This run uses the ASAP7 PDK with modified .lib files. The gates' delay, capacitance and power values were changed, so the results differ from those of the original ASAP7. The other PDK files (.lef, .gds, wire RC) are unchanged.

--- config.mk ---
export PLATFORM = asap7
export DESIGN_NAME = pc_sequencer
export DESIGN_NICKNAME = d
export VERILOG_FILES = /design/src/rtl/pc_sequencer_pkg.sv /design/src/rtl/pc_next_mux.sv /design/src/rtl/pc_sequencer.sv
export SDC_FILE = /design/constraint.sdc
export NUM_CORES = 1
export LEC_CHECK = 0
export BC_NLDM_LIB_FILES = /design/modified/asap7sc7p5t_AO_RVT_FF_nldm_211120.lib /design/modified/asap7sc7p5t_INVBUF_RVT_FF_nldm_220122.lib /design/modified/asap7sc7p5t_OA_RVT_FF_nldm_211120.lib /design/modified/asap7sc7p5t_SIMPLE_RVT_FF_nldm_211120.lib /design/modified/asap7sc7p5t_SEQ_RVT_FF_nldm_220123.lib
export BUFFER_PORTS_ARGS = -buffer_cell BUFx4_ASAP7_75t_R
export CORE_UTILIZATION = 30
export CORNER = BC
export CTS_CLUSTER_DIAMETER = 10
export DETAILED_ROUTE_END_ITERATION = 8
export PLACE_DENSITY_LB_ADDON = 0.25
export SYNTH_ARGS = -nofsm -noshare
export SYNTH_HDL_FRONTEND = slang
export SYNTH_HIERARCHICAL = 1
export SYNTH_MINIMUM_KEEP_SIZE = 0
export SYNTH_SLANG_ARGS = --single-unit
--- constraint.sdc ---
# times in ps, capacitances in fF
create_clock -name clock -period 433 [get_ports clock]
set_input_delay 64.95 -clock clock [delete_from_list [all_inputs] [get_ports clock]]
set_output_delay 64.95 -clock clock [all_outputs]
set_load 10 [all_outputs]
--- src/rtl/pc_sequencer_pkg.sv ---
// pc_sequencer_pkg: shared state encoding, PC source codes and default vectors.
package pc_sequencer_pkg;
    typedef enum logic [2:0] {
        ST_BOOT   = 3'd0,
        ST_FETCH  = 3'd1,
        ST_DECODE = 3'd2,
        ST_EXEC   = 3'd3,
        ST_IRQ    = 3'd4,
        ST_HALTED = 3'd5
    } state_e;
    typedef enum logic [2:0] {
        SRC_HOLD   = 3'd0,
        SRC_SEQ    = 3'd1,
        SRC_JUMP   = 3'd2,
        SRC_BRANCH = 3'd3,
        SRC_EPC    = 3'd4,
        SRC_RESET  = 3'd5,
        SRC_IRQ    = 3'd6
    } pc_src_e;
    localparam logic [15:0] RESET_VECTOR_DEF = 16'h0000;
    localparam logic [15:0] IRQ_VECTOR_DEF   = 16'h0100;
    localparam logic [15:0] PC_STEP_DEF      = 16'd2;
endpackage

--- src/rtl/pc_next_mux.sv ---
// pc_next_mux: selects the value presented to the PC register input.
module pc_next_mux
    import pc_sequencer_pkg::*;
#(
    parameter logic [15:0] RESET_VECTOR = RESET_VECTOR_DEF,
    parameter logic [15:0] IRQ_VECTOR   = IRQ_VECTOR_DEF,
    parameter logic [15:0] PC_STEP      = PC_STEP_DEF
) (
    input  pc_src_e     src_i,
    input  logic [15:0] pc_i,
    input  logic [15:0] jump_target_i,
    input  logic [15:0] branch_target_i,
    input  logic [15:0] epc_i,
    output logic [15:0] pc_next_o
);
    logic [15:0] pc_seq;
    assign pc_seq = pc_i + PC_STEP;
    always_comb begin
        pc_next_o = (src_i == SRC_SEQ)    ? pc_seq :
                    (src_i == SRC_JUMP)   ? jump_target_i :
                    (src_i == SRC_BRANCH) ? branch_target_i :
                    (src_i == SRC_EPC)    ? epc_i :
                    (src_i == SRC_RESET)  ? RESET_VECTOR :
                    (src_i == SRC_IRQ)    ? IRQ_VECTOR : pc_i;
    end
endmodule

--- src/rtl/pc_sequencer.sv ---
// pc_sequencer: multicycle fetch/decode/execute control that owns the PC write path,
// including interrupt entry/return and halt.
module pc_sequencer
    import pc_sequencer_pkg::*;
#(
    parameter logic [15:0] RESET_VECTOR = RESET_VECTOR_DEF,
    parameter logic [15:0] IRQ_VECTOR   = IRQ_VECTOR_DEF,
    parameter logic [15:0] PC_STEP      = PC_STEP_DEF
) (
    input  logic        clock,
    input  logic        reset,
    input  logic [15:0] pc,
    output logic [15:0] pc_next,
    output logic        pc_write,
    output logic        imem_req,
    input  logic        imem_ack,
    output logic        ir_write,
    output logic        decode_en,
    input  logic        exec_done,
    input  logic        halt,
    input  logic        jump,
    input  logic [15:0] jump_target,
    input  logic        branch_taken,
    input  logic [15:0] branch_target,
    input  logic        iret,
    input  logic        irq,
    output logic        irq_ack,
    output logic [15:0] epc,
    output logic        halted
);
    state_e      state_q, state_d;
    logic [15:0] epc_q, epc_d;
    logic        irq_en_q, irq_en_d;
    pc_src_e     src;

    always_ff @(posedge clock) begin
        if (reset) begin
            state_q  <= ST_BOOT;
            epc_q    <= 16'h0000;
            irq_en_q <= 1'b1;
        end else begin
            state_q  <= state_d;
            epc_q    <= epc_d;
            irq_en_q <= irq_en_d;
        end
    end

    always_comb begin
        state_d   = state_q;
        epc_d     = epc_q;
        irq_en_d  = irq_en_q;
        src       = SRC_HOLD;
        imem_req  = 1'b0;
        ir_write  = 1'b0;
        decode_en = 1'b0;
        irq_ack   = 1'b0;
        halted    = 1'b0;
        case (state_q)
            ST_BOOT: begin
                src     = SRC_RESET;
                state_d = ST_FETCH;
            end
            ST_FETCH: begin
                imem_req = 1'b1;
                if (imem_ack) begin
                    ir_write = 1'b1;
                    src      = SRC_SEQ;
                    state_d  = ST_DECODE;
                end
            end
            ST_DECODE: begin
                decode_en = 1'b1;
                state_d   = ST_EXEC;
            end
            ST_EXEC: begin
                if (exec_done) begin
                    if (halt) begin
                        state_d = ST_HALTED;
                    end else begin
                        src = iret ? SRC_EPC : jump ? SRC_JUMP : branch_taken ? SRC_BRANCH : SRC_HOLD;
                        if (iret) irq_en_d = 1'b1;
                        // iret re-enables interrupts in the same cycle, allowing immediate re-entry
                        state_d = (irq && (irq_en_q || iret)) ? ST_IRQ : ST_FETCH;
                    end
                end
            end
            ST_IRQ: begin
                epc_d    = pc;
                src      = SRC_IRQ;
                irq_ack  = 1'b1;
                irq_en_d = 1'b0;
                state_d  = ST_FETCH;
            end
            ST_HALTED: begin
                halted = 1'b1;
                if (irq && irq_en_q) state_d = ST_IRQ;
            end
            default: state_d = ST_BOOT;
        endcase
    end

    assign pc_write = (src != SRC_HOLD);
    assign epc      = epc_q;

    pc_next_mux #(
        .RESET_VECTOR(RESET_VECTOR),
        .IRQ_VECTOR  (IRQ_VECTOR),
        .PC_STEP     (PC_STEP)
    ) u_mux (
        .src_i          (src),
        .pc_i           (pc),
        .jump_target_i  (jump_target),
        .branch_target_i(branch_target),
        .epc_i          (epc_q),
        .pc_next_o      (pc_next)
    );
endmodule

--- asap7_excerpts/config.mk ---
# Excerpt of asap7/config.mk
# The design's config.mk overrides what is set with ?=.
export DONT_USE_CELLS          = *x1p*_ASAP7* *xp*_ASAP7*
export DONT_USE_CELLS          += SDF* ICG*
export MIN_ROUTING_LAYER       ?= M2
export MIN_CLK_ROUTING_LAYER   ?= M4
export MAX_ROUTING_LAYER       ?= M7
--- asap7_excerpts/tech.lef ---
# Excerpt of asap7/lef/asap7_tech_1x_201209.lef
LAYER M2
  TYPE ROUTING ;
  DIRECTION HORIZONTAL ;
  WIDTH 0.018 ;
  PITCH 0.045 0.036 ;
END M2
LAYER M3
  TYPE ROUTING ;
  DIRECTION VERTICAL ;
  PITCH 0.036 ;
  WIDTH 0.018 ;
END M3
LAYER M4
  TYPE ROUTING ;
  DIRECTION HORIZONTAL ;
  PITCH 0.048 ;
  WIDTH 0.024 ;
END M4
LAYER M5
  TYPE ROUTING ;
  DIRECTION VERTICAL ;
  PITCH 0.048 ;
  WIDTH 0.024 ;
END M5
LAYER M6
  TYPE ROUTING ;
  DIRECTION HORIZONTAL ;
  PITCH 0.064 ;
  WIDTH 0.032 ;
END M6
LAYER M7
  TYPE ROUTING ;
  DIRECTION VERTICAL ;
  PITCH 0.064 ;
  WIDTH 0.032 ;
  TYPE ROUTING ;
  DIRECTION VERTICAL ;
END M7
# Excerpt of asap7/lef/asap7sc7p5t_28_R_1x_220121a.lef
SITE asap7sc7p5t
  CLASS CORE ;
  SIZE 0.054 BY 0.270 ;
END asap7sc7p5t
--- asap7_excerpts/setRC.tcl ---
# Excerpt of asap7/setRC.tcl
# Resistance in kohm and capacitance in fF, per um of wire. Final timing uses extracted values instead.
set_layer_rc -layer M2 -resistance 4.62311E-02 -capacitance 1.84542E-01
set_layer_rc -layer M3 -resistance 3.63251E-02 -capacitance 1.53955E-01
set_layer_rc -layer M4 -resistance 2.03083E-02 -capacitance 1.89434E-01
set_layer_rc -layer M5 -resistance 1.93005E-02 -capacitance 1.71593E-01
set_layer_rc -layer M6 -resistance 1.18619E-02 -capacitance 1.76146E-01
set_layer_rc -layer M7 -resistance 1.25311E-02 -capacitance 1.47030E-01
set_wire_rc -signal -resistance 3.23151E-02 -capacitance 1.73323E-01
set_wire_rc -clock -resistance 5.13971E-02 -capacitance 1.44549E-01
--- asap7_excerpts/modified/cells.lib ---
/* modified .lib: these are not the original PDK's values */
/* An excerpt, not the whole library; the values are the modified ones that the flow read. Cells:
   for some kinds of gate, the type with the most instances after synthesis of run 1. Some cells of
   the worst setup path after layout of run 1 are included. Delay tables are given for some arcs of
   that path, cut to the rows and columns near its slews and loads. Of an arc's conditions, only
   those that set its delay on the path are kept. The other tables are samples, cut to their first
   index points. All files have the units and conditions of the first. Everything else is left out.
   */
/* /design/modified/asap7sc7p5t_AO_RVT_FF_nldm_211120.lib (modified) */
library (asap7sc7p5t_AO_RVT_FF_nldm_211120) {
  delay_model : table_lookup;
  capacitive_load_unit (1,ff);
  leakage_power_unit : "1pW";
  time_unit : "1ps";
  voltage_unit : "1V";
  input_threshold_pct_fall : 50;
  input_threshold_pct_rise : 50;
  nom_voltage : 0.77;
  output_threshold_pct_fall : 50;
  output_threshold_pct_rise : 50;
  slew_lower_threshold_pct_fall : 10;
  slew_lower_threshold_pct_rise : 10;
  slew_upper_threshold_pct_fall : 90;
  slew_upper_threshold_pct_rise : 90;
  lu_table_template (delay_template_7x7_x1) {
    variable_1 : input_net_transition;
    variable_2 : total_output_net_capacitance;
  }
  cell (AO21x1_ASAP7_75t_R) {
    area : 0.08748;
    leakage_power () {
      value : 56.5904;
    }
    pin (Y) {
      direction : output;
      function : "(A1 * A2) + (B)";
    }
    pin (A1) {
      direction : input;
      capacitance : 0.700609;
    }
    pin (A2) {
      direction : input;
      capacitance : 0.716615;
    }
    pin (B) {
      direction : input;
      capacitance : 0.716943;
    }
  }
  cell (AO21x2_ASAP7_75t_R) {
    area : 0.10206;
    pin (Y) {
      direction : output;
      function : "(A1 * A2) + (B)";
      timing () {
        related_pin : "A2";
        timing_sense : positive_unate;
        timing_type : combinational;
        cell_rise (delay_template_7x7_x1) {
          index_1 ("10, 20");
          index_2 ("2.88, 5.76, 11.52");
          values ( \
            "23.4554, 28.8414, 38.6242", \
            "26.6887, 32.0501, 41.8159" \
          );
        }
      }
    }
    pin (A1) {
      direction : input;
      capacitance : 0.700188;
    }
    pin (A2) {
      direction : input;
      capacitance : 0.718181;
    }
    pin (B) {
      direction : input;
      capacitance : 0.718466;
    }
  }
}
/* /design/modified/asap7sc7p5t_INVBUF_RVT_FF_nldm_220122.lib (modified) */
library (asap7sc7p5t_INVBUF_RVT_FF_nldm_211120) {
  lu_table_template (delay_template_7x7_x1) {
    variable_1 : input_net_transition;
    variable_2 : total_output_net_capacitance;
  }
  cell (BUFx2_ASAP7_75t_R) {
    area : 0.0729;
    leakage_power () {
      value : 84.3692;
    }
    pin (Y) {
      direction : output;
      function : "A";
    }
    pin (A) {
      direction : input;
      capacitance : 0.484715;
    }
  }
  cell (BUFx4_ASAP7_75t_R) {
    area : 0.10206;
    pin (Y) {
      direction : output;
      function : "A";
      timing () {
        related_pin : "A";
        timing_sense : positive_unate;
        timing_type : combinational;
        cell_fall (delay_template_7x7_x1) {
          index_1 ("5, 10");
          index_2 ("2.88, 5.76, 11.52, 23.04");
          values ( \
            "20.842, 23.6636, 28.3482, 36.4917", \
            "22.4982, 25.3715, 30.073, 38.2294" \
          );
        }
      }
    }
    pin (A) {
      direction : input;
      capacitance : 0.488851;
    }
  }
  cell (INVx1_ASAP7_75t_R) {
    area : 0.04374;
    leakage_power () {
      value : 18.5912;
    }
    pin (Y) {
      direction : output;
      function : "!A";
    }
    pin (A) {
      direction : input;
      capacitance : 0.574321;
    }
  }
  cell (INVx2_ASAP7_75t_R) {
    area : 0.05832;
    pin (Y) {
      direction : output;
      function : "!A";
      timing () {
        related_pin : "A";
        timing_sense : negative_unate;
        timing_type : combinational;
        cell_rise (delay_template_7x7_x1) {
          index_1 ("10, 20, 40");
          index_2 ("1.44, 2.88");
          values ( \
            "7.47017, 10.1498", \
            "9.82815, 13.4029", \
            "13.0638, 17.7918" \
          );
        }
      }
    }
    pin (A) {
      direction : input;
      capacitance : 1.10918;
    }
  }
}
/* /design/modified/asap7sc7p5t_OA_RVT_FF_nldm_211120.lib (modified) */
library (asap7sc7p5t_OA_RVT_FF_nldm_211120) {
  lu_table_template (delay_template_7x7_x1) {
    variable_1 : input_net_transition;
    variable_2 : total_output_net_capacitance;
  }
  power_lut_template (power_template_7x7_x1) {
    variable_1 : input_transition_time;
    variable_2 : total_output_net_capacitance;
  }
  cell (OA211x2_ASAP7_75t_R) {
    area : 0.11664;
    leakage_power () {
      value : 82.4025;
    }
    pin (Y) {
      direction : output;
      function : "(A1 * B * C) + (A2 * B * C)";
      timing () {
        related_pin : "C";
        timing_sense : positive_unate;
        timing_type : combinational;
        when : "(A1 * A2 * B)";
        cell_fall (delay_template_7x7_x1) {
          index_1 ("5, 10, 20");
          index_2 ("1.44, 2.88");
          values ( \
            "29.0438, 32.1515", \
            "30.6775, 33.7995", \
            "34.1879, 37.3151" \
          );
        }
      }
      internal_power () {
        related_pin : "C";
        when : "(!A1 * A2 * B)";
        rise_power (power_template_7x7_x1) {
          index_1 ("5, 10");
          index_2 ("1.44, 2.88, 5.76");
          values ( \
            "0.3749, 0.384701, 0.399785", \
            "0.371423, 0.380892, 0.396107" \
          );
        }
      }
    }
    pin (A1) {
      direction : input;
      capacitance : 0.622341;
    }
    pin (A2) {
      direction : input;
      capacitance : 0.655982;
    }
    pin (B) {
      direction : input;
      capacitance : 0.50257;
    }
    pin (C) {
      direction : input;
      capacitance : 0.51435;
    }
  }
}
/* /design/modified/asap7sc7p5t_SIMPLE_RVT_FF_nldm_211120.lib (modified) */
library (asap7sc7p5t_SIMPLE_RVT_FF_nldm_250407) {
  lu_table_template (delay_template_7x7) {
    variable_1 : input_net_transition;
    variable_2 : total_output_net_capacitance;
  }
  power_lut_template (power_template_7x7) {
    variable_1 : input_transition_time;
    variable_2 : total_output_net_capacitance;
  }
  cell (AND3x1_ASAP7_75t_R) {
    area : 0.08748;
    cell_leakage_power : 59.3237;
    leakage_power () {
      value : 59.3237;
    }
    pin (Y) {
      direction : output;
      function : "(A * B * C)";
    }
    pin (A) {
      direction : input;
      capacitance : 0.757854;
    }
    pin (B) {
      direction : input;
      capacitance : 0.710439;
    }
    pin (C) {
      direction : input;
      capacitance : 0.748684;
    }
  }
  cell (AND3x2_ASAP7_75t_R) {
    area : 0.10206;
    pin (Y) {
      direction : output;
      function : "(A * B * C)";
      timing () {
        related_pin : "B";
        timing_sense : positive_unate;
        timing_type : combinational;
        cell_rise (delay_template_7x7) {
          index_1 ("10, 20");
          index_2 ("1.44, 2.88, 5.76");
          values ( \
            "22.9634, 26.0979, 31.294", \
            "25.1046, 28.2385, 33.4232" \
          );
        }
      }
    }
    pin (A) {
      direction : input;
      capacitance : 0.758786;
    }
    pin (B) {
      direction : input;
      capacitance : 0.710309;
    }
    pin (C) {
      direction : input;
      capacitance : 0.748801;
    }
  }
  cell (NAND2x2_ASAP7_75t_R) {
    area : 0.1458;
    cell_leakage_power : 156.27;
    leakage_power () {
      value : 156.27;
    }
    pin (Y) {
      direction : output;
      function : "(!A) + (!B)";
      timing () {
        related_pin : "A";
        timing_sense : negative_unate;
        timing_type : combinational;
        cell_rise (delay_template_7x7) {
          index_1 ("5, 10");
          index_2 ("1.44, 2.88");
          values ( \
            "13.0938, 16.5238", \
            "15.8927, 19.3435" \
          );
        }
      }
    }
    pin (A) {
      direction : input;
      capacitance : 1.74224;
    }
    pin (B) {
      direction : input;
      capacitance : 1.84406;
    }
  }
  cell (NOR2x1_ASAP7_75t_R) {
    area : 0.08748;
    cell_leakage_power : 44.9554;
    leakage_power () {
      value : 44.9554;
    }
    pin (Y) {
      direction : output;
      function : "(!A * !B)";
      timing () {
        related_pin : "A";
        timing_sense : negative_unate;
        timing_type : combinational;
        cell_rise (delay_template_7x7) {
          index_1 ("5, 10, 20");
          index_2 ("0.72, 1.44");
          values ( \
            "9.95342, 12.7246", \
            "11.7413, 14.6009", \
            "14.0446, 17.4541" \
          );
        }
      }
    }
    pin (A) {
      direction : input;
      capacitance : 0.904235;
    }
    pin (B) {
      direction : input;
      capacitance : 0.916478;
    }
  }
  cell (OR3x1_ASAP7_75t_R) {
    area : 0.08748;
    cell_leakage_power : 58.2454;
    leakage_power () {
      value : 58.2454;
    }
    pin (Y) {
      direction : output;
      function : "(A) + (B) + (C)";
      timing () {
        related_pin : "C";
        timing_sense : positive_unate;
        timing_type : combinational;
        cell_fall (delay_template_7x7) {
          index_1 ("5, 10");
          index_2 ("0.72, 1.44");
          values ( \
            "34.3617, 38.8284", \
            "35.9006, 40.3656" \
          );
        }
      }
      internal_power () {
        related_pin : "C";
        rise_power (power_template_7x7) {
          index_1 ("5, 10");
          index_2 ("0.72, 1.44, 2.88");
          values ( \
            "0.513919, 0.530737, 0.54454", \
            "0.501125, 0.514498, 0.530338" \
          );
        }
      }
    }
    pin (A) {
      direction : input;
      capacitance : 0.594862;
    }
    pin (B) {
      direction : input;
      capacitance : 0.558;
    }
    pin (C) {
      direction : input;
      capacitance : 0.588104;
    }
  }
  cell (XOR2x1_ASAP7_75t_R) {
    area : 0.17496;
    cell_leakage_power : 113.016;
    leakage_power () {
      value : 113.016;
    }
    pin (Y) {
      direction : output;
      function : "(A * !B) + (!A * B)";
      timing () {
        related_pin : "A";
        timing_sense : non_unate;
        timing_type : combinational;
        cell_rise (delay_template_7x7) {
          index_1 ("5, 10, 20");
          index_2 ("0.72, 1.44");
          values ( \
            "12.4783, 15.5069", \
            "14.2164, 17.2587", \
            "16.9032, 20.4196" \
          );
        }
      }
    }
    pin (A) {
      direction : input;
      capacitance : 1.73446;
    }
    pin (B) {
      direction : input;
      capacitance : 1.73086;
    }
  }
}
/* /design/modified/asap7sc7p5t_SEQ_RVT_FF_nldm_220123.lib (modified) */
library (asap7sc7p5t_SEQ_RVT_FF_nldm_220123) {
  lu_table_template (delay_template_7x7) {
    variable_1 : input_net_transition;
    variable_2 : total_output_net_capacitance;
  }
  power_lut_template (passive_power_template_7x1) {
    variable_1 : input_transition_time;
  }
  cell (DFFHQNx1_ASAP7_75t_R) {
    area : 0.2916;
    leakage_power () {
      value : 164.261;
    }
    pin (QN) {
      direction : output;
      function : "IQN";
    }
    pin (CLK) {
      direction : input;
      capacitance : 0.52723;
      internal_power () {
        when : "(!D * !QN)";
        fall_power (passive_power_template_7x1) {
          index_1 ("5, 10");
          values ( \
            "1.08761, 1.07883" \
          );
        }
      }
    }
    pin (D) {
      direction : input;
      capacitance : 0.627563;
    }
    ff (IQN,IQNN) {
      clocked_on : "CLK";
      next_state : "!D";
    }
  }
  cell (DFFHQNx2_ASAP7_75t_R) {
    area : 0.30618;
    pin (QN) {
      direction : output;
      function : "IQN";
      timing () {
        related_pin : "CLK";
        timing_sense : non_unate;
        timing_type : rising_edge;
        cell_fall (delay_template_7x7) {
          index_1 ("10, 20, 40");
          index_2 ("2.88, 5.76");
          values ( \
            "46.9034, 53.623", \
            "49.7189, 56.4378", \
            "53.7894, 60.5042" \
          );
        }
      }
    }
    pin (CLK) {
      direction : input;
      capacitance : 0.527179;
    }
    pin (D) {
      direction : input;
      capacitance : 0.627769;
    }
    ff (IQN,IQNN) {
      clocked_on : "CLK";
      next_state : "!D";
    }
  }
}
The following results are with the modified .lib, not the original.
### Word-level counts from Yosys, hierarchy flattened

Index checks and enable logic that the tools add are counted.

| operators by class | value |
|---|---|
| $add $sub $neg | 1 |
| eq/ne operators | 16 |
| mux-type cells | 29 |
| reductions and logical operators | 9 |

Operator list:

| operator | number |
|---|---|
| $mux 16 | 6 |
| $mux 3 | 8 |
| $add 16x2->16 const B | 1 |
| $eq 3x3->1 const B | 5 |
| $pmux 3 s5 | 1 |
| $eq 3x2->1 const B | 4 |
| $pmux 3 s4 | 1 |
| $mux 1 | 10 |
| $ne 2x2->1 const B | 5 |
| $eq 3x1->1 const B | 2 |
| $mux 2 | 2 |
| $reduce_and 4->1 | 1 |
| $logic_not 3->1 | 1 |
| $reduce_and 3->1 | 1 |
| $reduce_bool 3->1 | 1 |
| $logic_and 1x1->1 | 2 |
| $pmux 1 s2 | 1 |
| $reduce_bool 2->1 | 1 |
| $reduce_or 2->1 | 1 |
| $logic_or 1x1->1 | 1 |

| storage, ports and cells | value |
|---|---|
| register bits | 20 |
| input bits | 57 |
| output and inout port bits | 38 |
| word-level logic and storage cells | 58 |

### Longest topological paths before layout

Gate-level depths: netlist of run 1.

| depth | value |
|---|---|
| word-level depth | 13 |
| gate-level depth with buffers | 12 |
| mapped depth without buffers | 8 |

### By module

Netlist of run 1, hierarchy kept.

Modules (own cells, without submodules):

| module | times used | cells each | area each (um2) | sequential area each (um2) |
|---|---|---|---|---|
| pc_next_mux | 1 | 156 | 16.971 | 0.000 |
| pc_sequencer | 1 | 122 | 14.842 | 5.832 |

### Worst setup path before layout of run 1

Ideal clock, no wire load.

| path | value |
|---|---|
| path kind | reg2out |
| from | reg state_q[0] |
| to | out pc_next[1] |
| arrival | 339.8 ps |
| required time | 368.0 ps |
| slack | 28.2 ps |
| stages on the path, launching flop included | 12 |
| path buffers | 3 |
| cell sequence | DFFHQNx1 > NAND2x2 > OR2x6 > INVx6 > BUFx12f > AO21x2 > BUFx3 > INVx2 > BUFx2 > AOI221x1 > AO32x1 > AO21x1 |

| between the ends | value |
|---|---|
| word-level cells in the longest chain between the ends | 9 |

Ends and longest elaborated chain:

| what | line | text |
|---|---|---|
| start, declared | pc_sequencer.sv:31 | `state_e state_q, state_d;` |
| start signal, assigned | pc_sequencer.sv:42 | `state_q <= state_d;` |
| $eq 3x3->1, or another cell as far along | pc_sequencer.sv:58 | `case (state_q)` |
| $pmux 3 s4 (*) | pc_sequencer.sv:58 |  |
| net src[1] | pc_sequencer.sv:34 | `pc_src_e src;` |
| $eq 3x3->1 | pc_next_mux.sv:24 | `(src_i == SRC_IRQ) ? IRQ_VECTOR : pc_i;` |
| $mux 16 | pc_next_mux.sv:24 |  |
| $mux 16 | pc_next_mux.sv:23 | `(src_i == SRC_RESET) ? RESET_VECTOR :` |
| $mux 16 | pc_next_mux.sv:22 | `(src_i == SRC_EPC) ? epc_i :` |
| $mux 16 | pc_next_mux.sv:21 | `(src_i == SRC_BRANCH) ? branch_target_i :` |
| $mux 16 | pc_next_mux.sv:20 | `(src_i == SRC_JUMP) ? jump_target_i :` |
| $mux 16 (*) | pc_next_mux.sv:19 | `pc_next_o = (src_i == SRC_SEQ) ? pc_seq :` |
| end, declared | pc_sequencer.sv:13 | `output logic [15:0] pc_next,` |

Mark *: on every way through the listed nets, which the timed path passes. The rest lies on a longest branch.

### Worst setup path in the final report of run 1

| path | value |
|---|---|
| from | reg state_q[1] |
| to | out pc_next[2] |

The elaborated chain is that of the path after synthesis.

### The excerpt's cells in the synthesized netlist of run 1

Instances and area:

| cell | number | area of all instances (um2) |
|---|---|---|
| OA211x2 | 31 | 3.616 |
| OR3x1 | 31 | 2.712 |
| INVx1 | 29 | 1.268 |
| AND3x1 | 23 | 2.012 |
| AO21x1 | 22 | 1.925 |
| DFFHQNx1 | 20 | 5.832 |
| BUFx2 | 13 | 0.948 |
| XOR2x1 | 8 | 1.400 |
| NOR2x1 | 4 | 0.350 |
| NAND2x2 | 2 | 0.292 |
| AO21x2 | 1 | 0.102 |
| INVx2 | 1 | 0.058 |
| other types (25) | 93 | 11.300 |
| total | 278 | 31.814 |

### Slew, load and delay along the final worst setup path of run 1

Loads are pin plus wire capacitance. Wire resistance can move a delay away from a plain table lookup.

| start of the path | value |
|---|---|
| path kind | reg2out |
| clock arrival at the launching flip-flop | 39.3 ps |

Arc by arc:

| cell | arc | edges | wire delay to the input (ps) | input transition (ps) | fanout | output load (fF) | cell delay (ps) |
|---|---|---|---|---|---|---|---|
| DFFHQNx2 | CLK -> QN | rise -> fall | 0.0 | 32.2 | 4 | 4.64 | 56.0 |
| INVx2 | A -> Y | fall -> rise | 0.7 | 28.1 | 3 | 2.64 | 14.4 |
| AND3x2 | A -> Y | rise -> rise | 0.1 | 17.6 | 4 | 3.08 | 28.2 |
| AND3x2 | B -> Y | rise -> rise | 0.2 | 16.6 | 3 | 2.76 | 27.2 |
| AO21x2 | A2 -> Y | rise -> rise | 0.2 | 15.4 | 5 | 9.88 | 37.2 |
| INVx5 | A -> Y | rise -> fall | 0.8 | 42.3 | 6 | 6.78 | 14.3 |
| BUFx12f | A -> Y | fall -> fall | 1.7 | 20.7 | 11 | 9.25 | 19.3 |
| AO21x1 | A1 -> Y | fall -> fall | 2.1 | 11.9 | 1 | 0.76 | 20.2 |
| OR3x1 | C -> Y | fall -> fall | 0.1 | 9.4 | 1 | 0.68 | 35.4 |
| OA211x2 | C -> Y | fall -> fall | 0.1 | 14.2 | 1 | 0.64 | 30.4 |
| BUFx4 | A -> Y | fall -> fall | 0.1 | 9.8 | 1 | 10.24 | 28.3 |

| end of the path | value |
|---|---|
| arrival | 357.3 ps |
| required time | 368.1 ps |
| slack | 10.8 ps |

The following results are with the modified .lib, not the original.
==> results_dict.tcl, run 1 <==
set metrics [dict create \
    crit_start "state_q[1]" \
    finalCriticalPeriod_ps 422 \
    clk_pin_slew_ps 32 \
    worst-path-buf-inv 4 \
    max_slew_margin_pct 65.8 \
    netlist.area_leader.share_pct 18.3 \
    ir_drop_v 0.00643 \
    ioPinCount 95 \
    grt_util_m3_pct 14.4 \
    synth_ff_type "DFFHQNx1" \
    swShare_pct 45.4 \
    via_per_inst 7.03 \
    hold_ws_ps 48.1 \
    drt-initial-drc-count 106 \
    setup-violations-final 0 \
    hold_viol 0 \
    crit_path_start_kind "flip-flop" \
    period_share_pct 97.5 \
    hold_path_class "primary input to flip-flop" \
    cts_root_buffer "BUFx2" \
    firstDrtPassIters 4 \
    crit_type "flip-flop to primary output" \
    fillCellCount 574 \
    tightest_slew_ps 109 \
    layout_common_cells "BUFx4, OA211x2, OR3x1, INVx1, AO21x1" \
    clock_latency_ps 40 \
    initial_core_util_pct 31.0 \
    grt_pass1_wl_um 1440 \
    fin_cells 449 \
    gp_congestion 0.549 \
    clockPowerShare_pct 3.9 \
    grtUsagem2_pct 17.4 \
    skew_ps 2.82 \
    yosysWarnings 33 \
    remaining_drc_errors 0 \
    vias 3156 \
    area_growth_pct 39.5 \
    port_buffers 94 \
    status "completed" \
    nets 433 \
    p_int_mw 0.514 \
    p_comb_share_pct 80.6 \
    rsz0062_at_grt "no" \
    yosys.area.top_type "DFFHQNx1" \
    htreeDepth 1 \
    dp.cells 428 \
    p_leak_nw 27.7 \
    async_flop_share_pct 0 \
    grt.overflow.total 0 \
    final_util_pct 43.3 \
    cp_slowest_cell "DFFHQNx2" \
    ys_ff_latch 20 \
    synth.area.top_cells "DFFHQNx1, OA211x2, OR3x1" \
    grt_pass1_vias 2751 \
    cts_tree "done" \
    crit_path_end_kind "primary output" \
    grt_max_degree 22 \
    syn_nets 335 \
    die_w_um 12.3 \
    grt_use_m4_pct 2.90 \
    cp_max_fo 11 \
    crit_top_cell "AND3x2" \
    postRouteAntennaNets 0 \
    min_path_cells 2 \
    core_area_sq_um 102 \
    crit_required_ps 368 \
    busiest_layer "M2" \
    cts_inserted_buffers 3 \
    worstPathArrival_ps 357 \
    timing.fmax_mhz 2370 \
    die_h_um 12.3 \
    layout_commonest_cell "BUFx4" \
    antenna_cells 0 \
    postCtsHoldBufs 0 \
    ys_seq_area_share_pct 18.3 \
    num_rows 37 \
    path_depth 10 \
    cp_cell_sequence "INVx2, AND3x2, AND3x2, AO21x2, INVx5, BUFx12f, AO21x1, OR3x1, OA211x2, BUFx4" \
    drive_above_1_share_pct 56.0 \
    seq_power_share_pct 15.6 \
    power.switching_mw 0.427 \
    rr_startpoint "state_q[0]" \
    cts_num_sinks 20 \
    syn_inst 278 \
    slew_violations 0 \
    die-area_sq_um 151 \
    post_drt_wl_per_cell_um 2.18 \
    reg2regPathDepth 6 \
    synth_area_sq_um 31.8 \
    synth_cell_types 37 \
    fin_tns_setup_ps 0 \
    critPathTopFamily "simple AND/OR/NAND/NOR gates" \
    route.final.wire_length_um 980 \
    cts_buffer_depth 2 \
    dp.final_hpwl_um 758 \
    grt_use_total_pct 7.55 \
    max_stage_delay_ps 56 \
    worstHoldStart "reset" \
    syn_area_per_cell_sq_um 0.114 \
    power.density_mw_per_mm2 21200 \
    drv_cap 0 \
]
-- metrics by stage --
step | cell area, sq um | power (mW) | worst slack [ps]
global route | 44.4 | 0.966 | 0.751
finish | 44.4 | 0.941 | 10.8
floorplan | 31.8 | 0.731 | 28.2
detailed placement | 41.9 | 0.871 | 24.4
global placement | 41.9 | 0.870 | 26.9
CTS | 42.8 | 0.922 | -1.03
-- worst register-to-register path: stages, from the launching register on --
cell and delay [ps]:
DFFHQNx2 52, BUFx6f 18, NAND2x2 11, OR2x6 40, INVx8 8, BUFx3 20
OA211x2 26
-- routing by layer --
metal | part of all wire [%] | routed length [um]
M2 | 38 | 370
M3 | 46 | 448
M4 | 12 | 118
M5 | 4.3 | 42
M6 | 0 | 0
M7 | 0 | 0
-- state kept, by name, summed over array words and instances (netlist names) --
name and flops:
irq_en_q 1, state_q 3, epc 16
-- logic make-up after synthesis --
kind of cell / share of synthesized area [%]
xor gates and xnor gates: 5.91
buffers and inverters: 12.9
and+or+nand+nor: 26.5
DFF: 18.3
AOI/OAI and AO/OA: 36.3
-- synthesized netlist by cell type (3+ instances only) --
| cell | count |
|---|---|
| AND2x2 | 11 |
| BUFx3 | 9 |
| AO221x1 | 12 |
| AND3x4 | 3 |
| AND4x1 | 7 |
| BUFx6f | 4 |
| OR3x1 | 31 |
| AO32x1 | 3 |
| DFFHQNx1 | 20 |
| XOR2x2 | 3 |
| AND3x1 | 23 |
| AOI21x1 | 4 |
| XOR2x1 | 8 |
| AO21x1 | 22 |
| OA211x2 | 31 |
| OA21x2 | 16 |
| AO22x1 | 4 |
| NOR2x1 | 4 |
| INVx1 | 29 |
| BUFx2 | 13 |
-- power groups by stage --
| stage | clock (mW) | sequential [mW] | combinational [mW] |
|---|---|---|---|
| after floorplan | 0 | 0.148 | 0.583 |
| after global placement | 0 | 0.153 | 0.717 |
| after detailed placement | 0 | 0.153 | 0.718 |
| after CTS | 0.0379 | 0.147 | 0.737 |
| after global routing | 0.0391 | 0.147 | 0.779 |
| final | 0.0362 | 0.147 | 0.758 |
-- cell type report --
cell class              instances  area (sq um)  area share, %
inverters                      32          1.62           3.65
repair buffers                119          12.3           27.8
flip-flops and latches         20          5.88           13.2
well taps                      74          2.16           4.86
repair inverters                1        0.0583          0.131
multi-input cells             199          22.0           49.7
clock buffers                   3         0.219          0.493
clock inverters                 1        0.0875          0.197
-- final timing paths --
check        slack, ps          to
min reg2reg         59     epc[11]
max                 11  pc_next[2]
max reg2reg        251     epc[13]
min                 48    irq_en_q
-- timing repair --
action	in CTS	in global routing
cloned	0	1
setup buffers	4	12
gates resized for setup	5	13
setup endpoints to repair	16	15
pin swaps	1	4
(Power assumes the default switching activity.)
==> inputs of run 2 (changes only) <==
Settings changed: SYNTH_HIERARCHICAL 1 to unset, SYNTH_MINIMUM_KEEP_SIZE 0 to unset.
The following results are with the modified .lib, not the original.
==> run 2 against run 1 <==
Compared with the run above: worst setup slack improved by 25 ps; wire length down 10%; global-route usage shrank 0.19 points; first-iteration DRC count down 44%; non-clock buffer count fell by 21; synthesized cell count shrank 9.4%; clock-buffer cell count unchanged; critical path depth down 4; die area shrank 7.5%; critical endpoint is now pc_next[9]; cell area decreased by 12%; sequential cell count is the same; fmax is 6.4% higher.
==> results_dict.tcl, run 2 <==
set metrics [dict create \
    status "completed" \
    grt.overflow.total 0 \
    crit_path_start_kind "flip-flop" \
    synth_common_cells "INVx1, BUFx2, DFFHQNx1" \
    layout_commonest_cell "BUFx4" \
    fin_tns_setup_ps 0 \
    syn_inst 252 \
    dp.cells 396 \
    synth-xor-area-share_pct 7.20 \
    worstPathArrival_ps 332 \
    skew_ps 3.08 \
    num_rows 36 \
    grt_pass1_vias 2664 \
    grt_pass1_wl_um 1320 \
    tightest_slew_ps 114 \
    via_per_inst 7.20 \
    die-area_sq_um 140 \
    finalCriticalPeriod_ps 397 \
    crit_path_end_kind "primary output" \
    m3_length_um 386 \
    synth-adder-area-share_pct 0 \
    dr.max_layer_used "M5" \
    synth_area_sq_um 29.0 \
    nets 386 \
    hold_ws_ps 41.6 \
    largest_register_ffs 16 \
    clock_latency_ps 38 \
    hold_viol 0 \
    timing.fmax_mhz 2520 \
    crit_type "flip-flop to primary output" \
    ys_seq_area_share_pct 20.1 \
    cts_num_sinks 20 \
    grt_max_degree 21 \
    antenna_cells 0 \
    p_leak_nw 22.9 \
    postRouteAntennaNets 0 \
    synth_comb_area_leader "compound AO/OA/AOI/OAI gates" \
    area_growth_pct 35.3 \
    power.density_mw_per_mm2 8790 \
    m2Wirelength_um 350 \
    gp_congestion 0.567 \
    vias 2881 \
    slew_violations 0 \
    cts_tree "done" \
    synth_cell_types 30 \
    syn_nets 309 \
    ir_drop_v 0.00152 \
    post_drt_wl_per_cell_um 2.21 \
    ys_ff_latch 20 \
    core_area_sq_um 95.0 \
    dp.final_hpwl_um 718 \
    die_h_um 11.8 \
    synth.area.top_cells "DFFHQNx1, OA211x2, OA21x2" \
    period_share_pct 91.7 \
    cp_max_fo 14 \
    yosysWarnings 1 \
    ioPinCount 95 \
    synth_ff_type "DFFHQNx1" \
    layout_common_cells "BUFx4, INVx1, DFFHQNx1, OA211x2" \
    drive_above_1_share_pct 52.4 \
    remaining_drc_errors 0 \
    drv_cap 0 \
    grt_use_total_pct 7.36 \
    firstDrtPassIters 4 \
    rsz0062_at_grt "no" \
    yosysMostFrequentCell "INVx1" \
    htreeDepth 1 \
    cts_root_buffer "BUFx2" \
    cts_inserted_buffers 3 \
    route.final.wire_length_um 882 \
    async_flop_share_pct 0 \
    initial_core_util_pct 30.5 \
    synth_compound_area_share_pct 39.5 \
    cts_buffer_depth 2 \
    crit_required_ps 368 \
    max_slew_margin_pct 64.5 \
    clk_pin_slew_ps 29 \
    dr_wl_m4_um 90 \
    netlist.area_leader.share_pct 20.1 \
    yosys.area.top_type "DFFHQNx1" \
    cts_resized 0 \
    setup-violations-final 0 \
    fin_cells 400 \
    die_w_um 11.8 \
    hold_path_class "primary input to flip-flop" \
    synth_simple_gate_area_share_pct 20.8 \
    drt-initial-drc-count 59 \
    post_cts.repair.setup_buffers 0 \
    syn_area_per_cell_sq_um 0.115 \
    port_buffers 94 \
    postCtsHoldBufs 0 \
]
[run 2: changes by cell type in the layout (fill, tap and decap cells not counted), moves of 8 or more]
cell / previous run / this run
BUFx3: 20 / 4
OR3x1: 31 / 17
OA211x2: 31 / 19
AO21x1: 22 / 13
AO21x2: 1 / 10
AO22x1: 4 / 12
XOR2x1: 8 / 0
[run 2: where the power goes]
group	switching [mW]	leakage (nW)	internal [mW]
clock network	0.0224	0.145	0.0103
registers	0.00373	3.54	0.109
logic	0.106	19.2	0.0925
[run 2: cell type report]
| type | instances | area [sq um] |
|---|---|---|
| Multi-Input combinational cell | 173 | 19.6 |
| Clock inverter | 1 | 0.0583 |
| Tap cell | 72 | 2.10 |
| Timing Repair Buffer | 98 | 9.94 |
| Clock buffer | 3 | 0.219 |
| Fill cell | 505 | 55.8 |
| Inverter | 33 | 1.47 |
| Sequential cell | 20 | 5.83 |
[run 2: metal layers]
| layer | GRT usage [%] | up-vias |
|---|---|---|
| M2 | 17.7 | 1504 |
| M4 | 1.69 | 63 |
| M6 | 0 | 0 |
| M5 | 2.92 | 0 |
| M3 | 13.7 | 224 |
| M1 | - | 1090 |
| M7 | 0 | - |
[run 2: path summary, 6_finish.rpt]
| check | start | end | slack (ps) | cells past startpoint |
|---|---|---|---|---|
| setup / recovery | state_q[0] | pc_next[9] | 36 | 6 |
| hold / removal | reset | state_q[0] | 42 | 2 |
| setup reg to reg | state_q[2] | state_q[0] | 201 | 5 |
| hold reg to reg | epc[13] | epc[13] | 59 | 2 |
[run 2: kinds of logic (layout without fill, tap and decap cells)]
kind of cell | after synthesis | count (layout)
flip-flops | 20 | 20
AO/OA/AOI/OAI | 99 | 99
buffers and inverters | 59 | 135
XOR/XNOR | 13 | 13
AND/OR/NAND/NOR | 61 | 61
[run 2: worst max-delay path: stages (launching register included)]
cell      delay [ps]
DFFHQNx1          60
INVx1             33
AND4x1            57
AOI21x1           58
OA21x2            30
AO21x2            20
BUFx4             28
[run 2: metrics by stage]
step                      util (%)  cell area [sq um]  setup WS, ps  power, mW
after floorplan                  -               29.0           110      0.266
after global placement        40.9               38.9          71.6      0.316
after detailed placement      40.9               38.9          72.7      0.316
after CTS                     41.2               39.2          38.3      0.345
after global routing          41.2               39.2          24.3      0.352
final                         41.2               39.2          36.1      0.344
==> inputs of run 3 (changes only) <==
==> constraint.sdc (replaced) <==
# times in ps, capacitances in fF
create_clock -name clock -period 370 [get_ports clock]
set_input_delay 74 -clock clock [delete_from_list [all_inputs] [get_ports clock]]
set_output_delay 74 -clock clock [all_outputs]
set_load 10 [all_outputs]
The following results are with the modified .lib, not the original.
==> run 3 against run 2 <==
Compared with the run above: clock-buffer cell count unchanged; critical path depth is 1 higher; via count is 2.9% higher; total power is 18% higher; wire length increased by 3.5%; die area did not move; cell area up 3.4%; utilization is 1.4 points higher; sequential cell count unchanged; largest cell class unchanged; highest routed layer unchanged.
==> results_dict.tcl, run 3 (synthesis results as in run 2) <==
set metrics [dict create \
    status "completed" \
    vias 2965 \
    m3_length_um 403 \
    drive_above_1_share_pct 55.0 \
    port_buffers 94 \
    drt-initial-drc-count 65 \
    largest_register_ffs 16 \
    timing.final.ws_setup_ps 5.03 \
    p_int_mw 0.251 \
    grt_max_degree 24 \
    dp.final_hpwl_um 754 \
    remaining_drc_errors 0 \
    layout_commonest_cell "BUFx4" \
    dp.cells 409 \
    fin_total_pwr_mw 0.405 \
    ioPinCount 95 \
    area_growth_pct 39.9 \
    power.switching_mw 0.154 \
    skew_ps 1.90 \
    via_per_inst 7.20 \
    crit_type "primary input to primary output" \
    die_h_um 11.8 \
    core_area_sq_um 95.0 \
    gp_congestion 0.560 \
    num_rows 36 \
    max_slew_margin_pct 69.4 \
    p_leak_nw 24.4 \
    initial_core_util_pct 30.5 \
    route.final.wire_length_um 913 \
    crit_required_ps 296 \
    crit_path_start_kind "primary input" \
    cts_num_sinks 20 \
    slew_violations 0 \
    swShare_pct 38.0 \
    postRouteAntennaNets 0 \
    fin_area_sq_um 40.5 \
    finalCriticalPeriod_ps 365 \
    cts_root_buffer "BUFx2" \
    cts_inserted_buffers 3 \
    p_comb_share_pct 58.7 \
    post_drt_wl_per_cell_um 2.22 \
    htreeDepth 1 \
    crit_path_end_kind "primary output" \
    clk_pin_slew_ps 25 \
    clockPowerShare_pct 8.6 \
    hold_viol 0 \
    dpl_worst_slack_ps 6.92 \
    ir_drop_v 0.00188 \
    layout_common_cells "BUFx4, INVx1, OA211x2, DFFHQNx1" \
    postCtsHoldBufs 0 \
    tightest_slew_ps 98.0 \
    fin_cells 412 \
    cp_max_fo 15 \
    power.density_mw_per_mm2 9990 \
    worstPathArrival_ps 291 \
    period_share_pct 98.6 \
    dpl_cell_area_sq_um 40.2 \
    nets 399 \
    die_w_um 11.8 \
    dr_wl_m4_um 97 \
    die-area_sq_um 140 \
    drv_cap 0 \
    firstDrtPassIters 4 \
    grt_pass1_vias 2808 \
    grt_pass1_wl_um 1390 \
    m2Wirelength_um 354 \
    grt.overflow.total 0 \
    grt_use_total_pct 7.78 \
    clock_latency_ps 36 \
    cts_buffer_depth 2 \
    timing.fmax_mhz 2740 \
    cts_tree "done" \
    setup-violations-final 0 \
    seq_power_share_pct 32.7 \
    antenna_cells 0 \
    hold_path_class "primary input to flip-flop" \
    rsz0062_at_grt "yes" \
]
[run 3: cell types whose count changed in the layout (fill, tap and decap cells not counted), sizes merged]
cell	delta
BUF	+13
INV	-1
[run 3: timing repair]
action / in CTS / in global routing
resized for setup: 1 / 4
setup buffers: 0 / 0
endpoints found under the setup margin: 3 / 16
pin swaps: 0 / 1
[run 3: worst max-delay path: stages]
cell     delay [ps]
BUFx4            17
INVx1            10
OR5x1            63
OA21x2           37
AO221x1          33
AO32x1           27
BUFx4            28
[run 3: final cells by class]
cell class,instances,area (sq um)
fill,525,54.5
timing repair buffer,111,11.2
inverter,33,1.49
clock buffer,3,0.219
sequential,20,5.86
tap,72,2.10
multi-input combinational,173,19.6
[run 3: layer usage]
layer | vias to the layer above | share of wire [%] | GRT usage, %
M7 | - | 0 | 0
M6 | 0 | 0 | 0
M5 | 0 | 6.4 | 3.25
M4 | 57 | 11 | 1.72
M3 | 217 | 44 | 14.4
M2 | 1576 | 39 | 18.8
M1 | 1115 | - | -
[run 3: power by group through the flow]
stage	Clock [mW]	Combinational [mW]	Sequential [mW]
2_1_floorplan	0	0.178	0.133
3_3_place_gp	0	0.238	0.137
3_5_place_dp	0	0.238	0.137
4_1_cts	0.0355	0.238	0.132
5_1_grt	0.0372	0.244	0.133
6_report	0.0346	0.238	0.132
[run 3: worst paths after layout]
| kind | startpoint | endpoint | slack [ps] | depth (start not counted) |
|---|---|---|---|---|
| max | exec_done | pc_next[0] | 5 | 7 |
| min | reset | state_q[0] | 55 | 2 |
| max reg2reg | state_q[1] | epc[7] | 175 | 4 |
| min reg2reg | epc[9] | epc[9] | 60 | 2 |
[run 3: stage by stage]
step / util [%] / setup TNS [ps] / hold slack, ps
2_1_floorplan: - / 0 / 67.1
3_3_place_gp: 42.3 / 0 / 58.4
4_1_cts: 42.5 / 0 / 53.4
6_report: 42.6 / 0 / 54.6
3_5_place_dp: 42.3 / 0 / 58.7
5_1_grt: 42.6 / -0.891 / 52.2
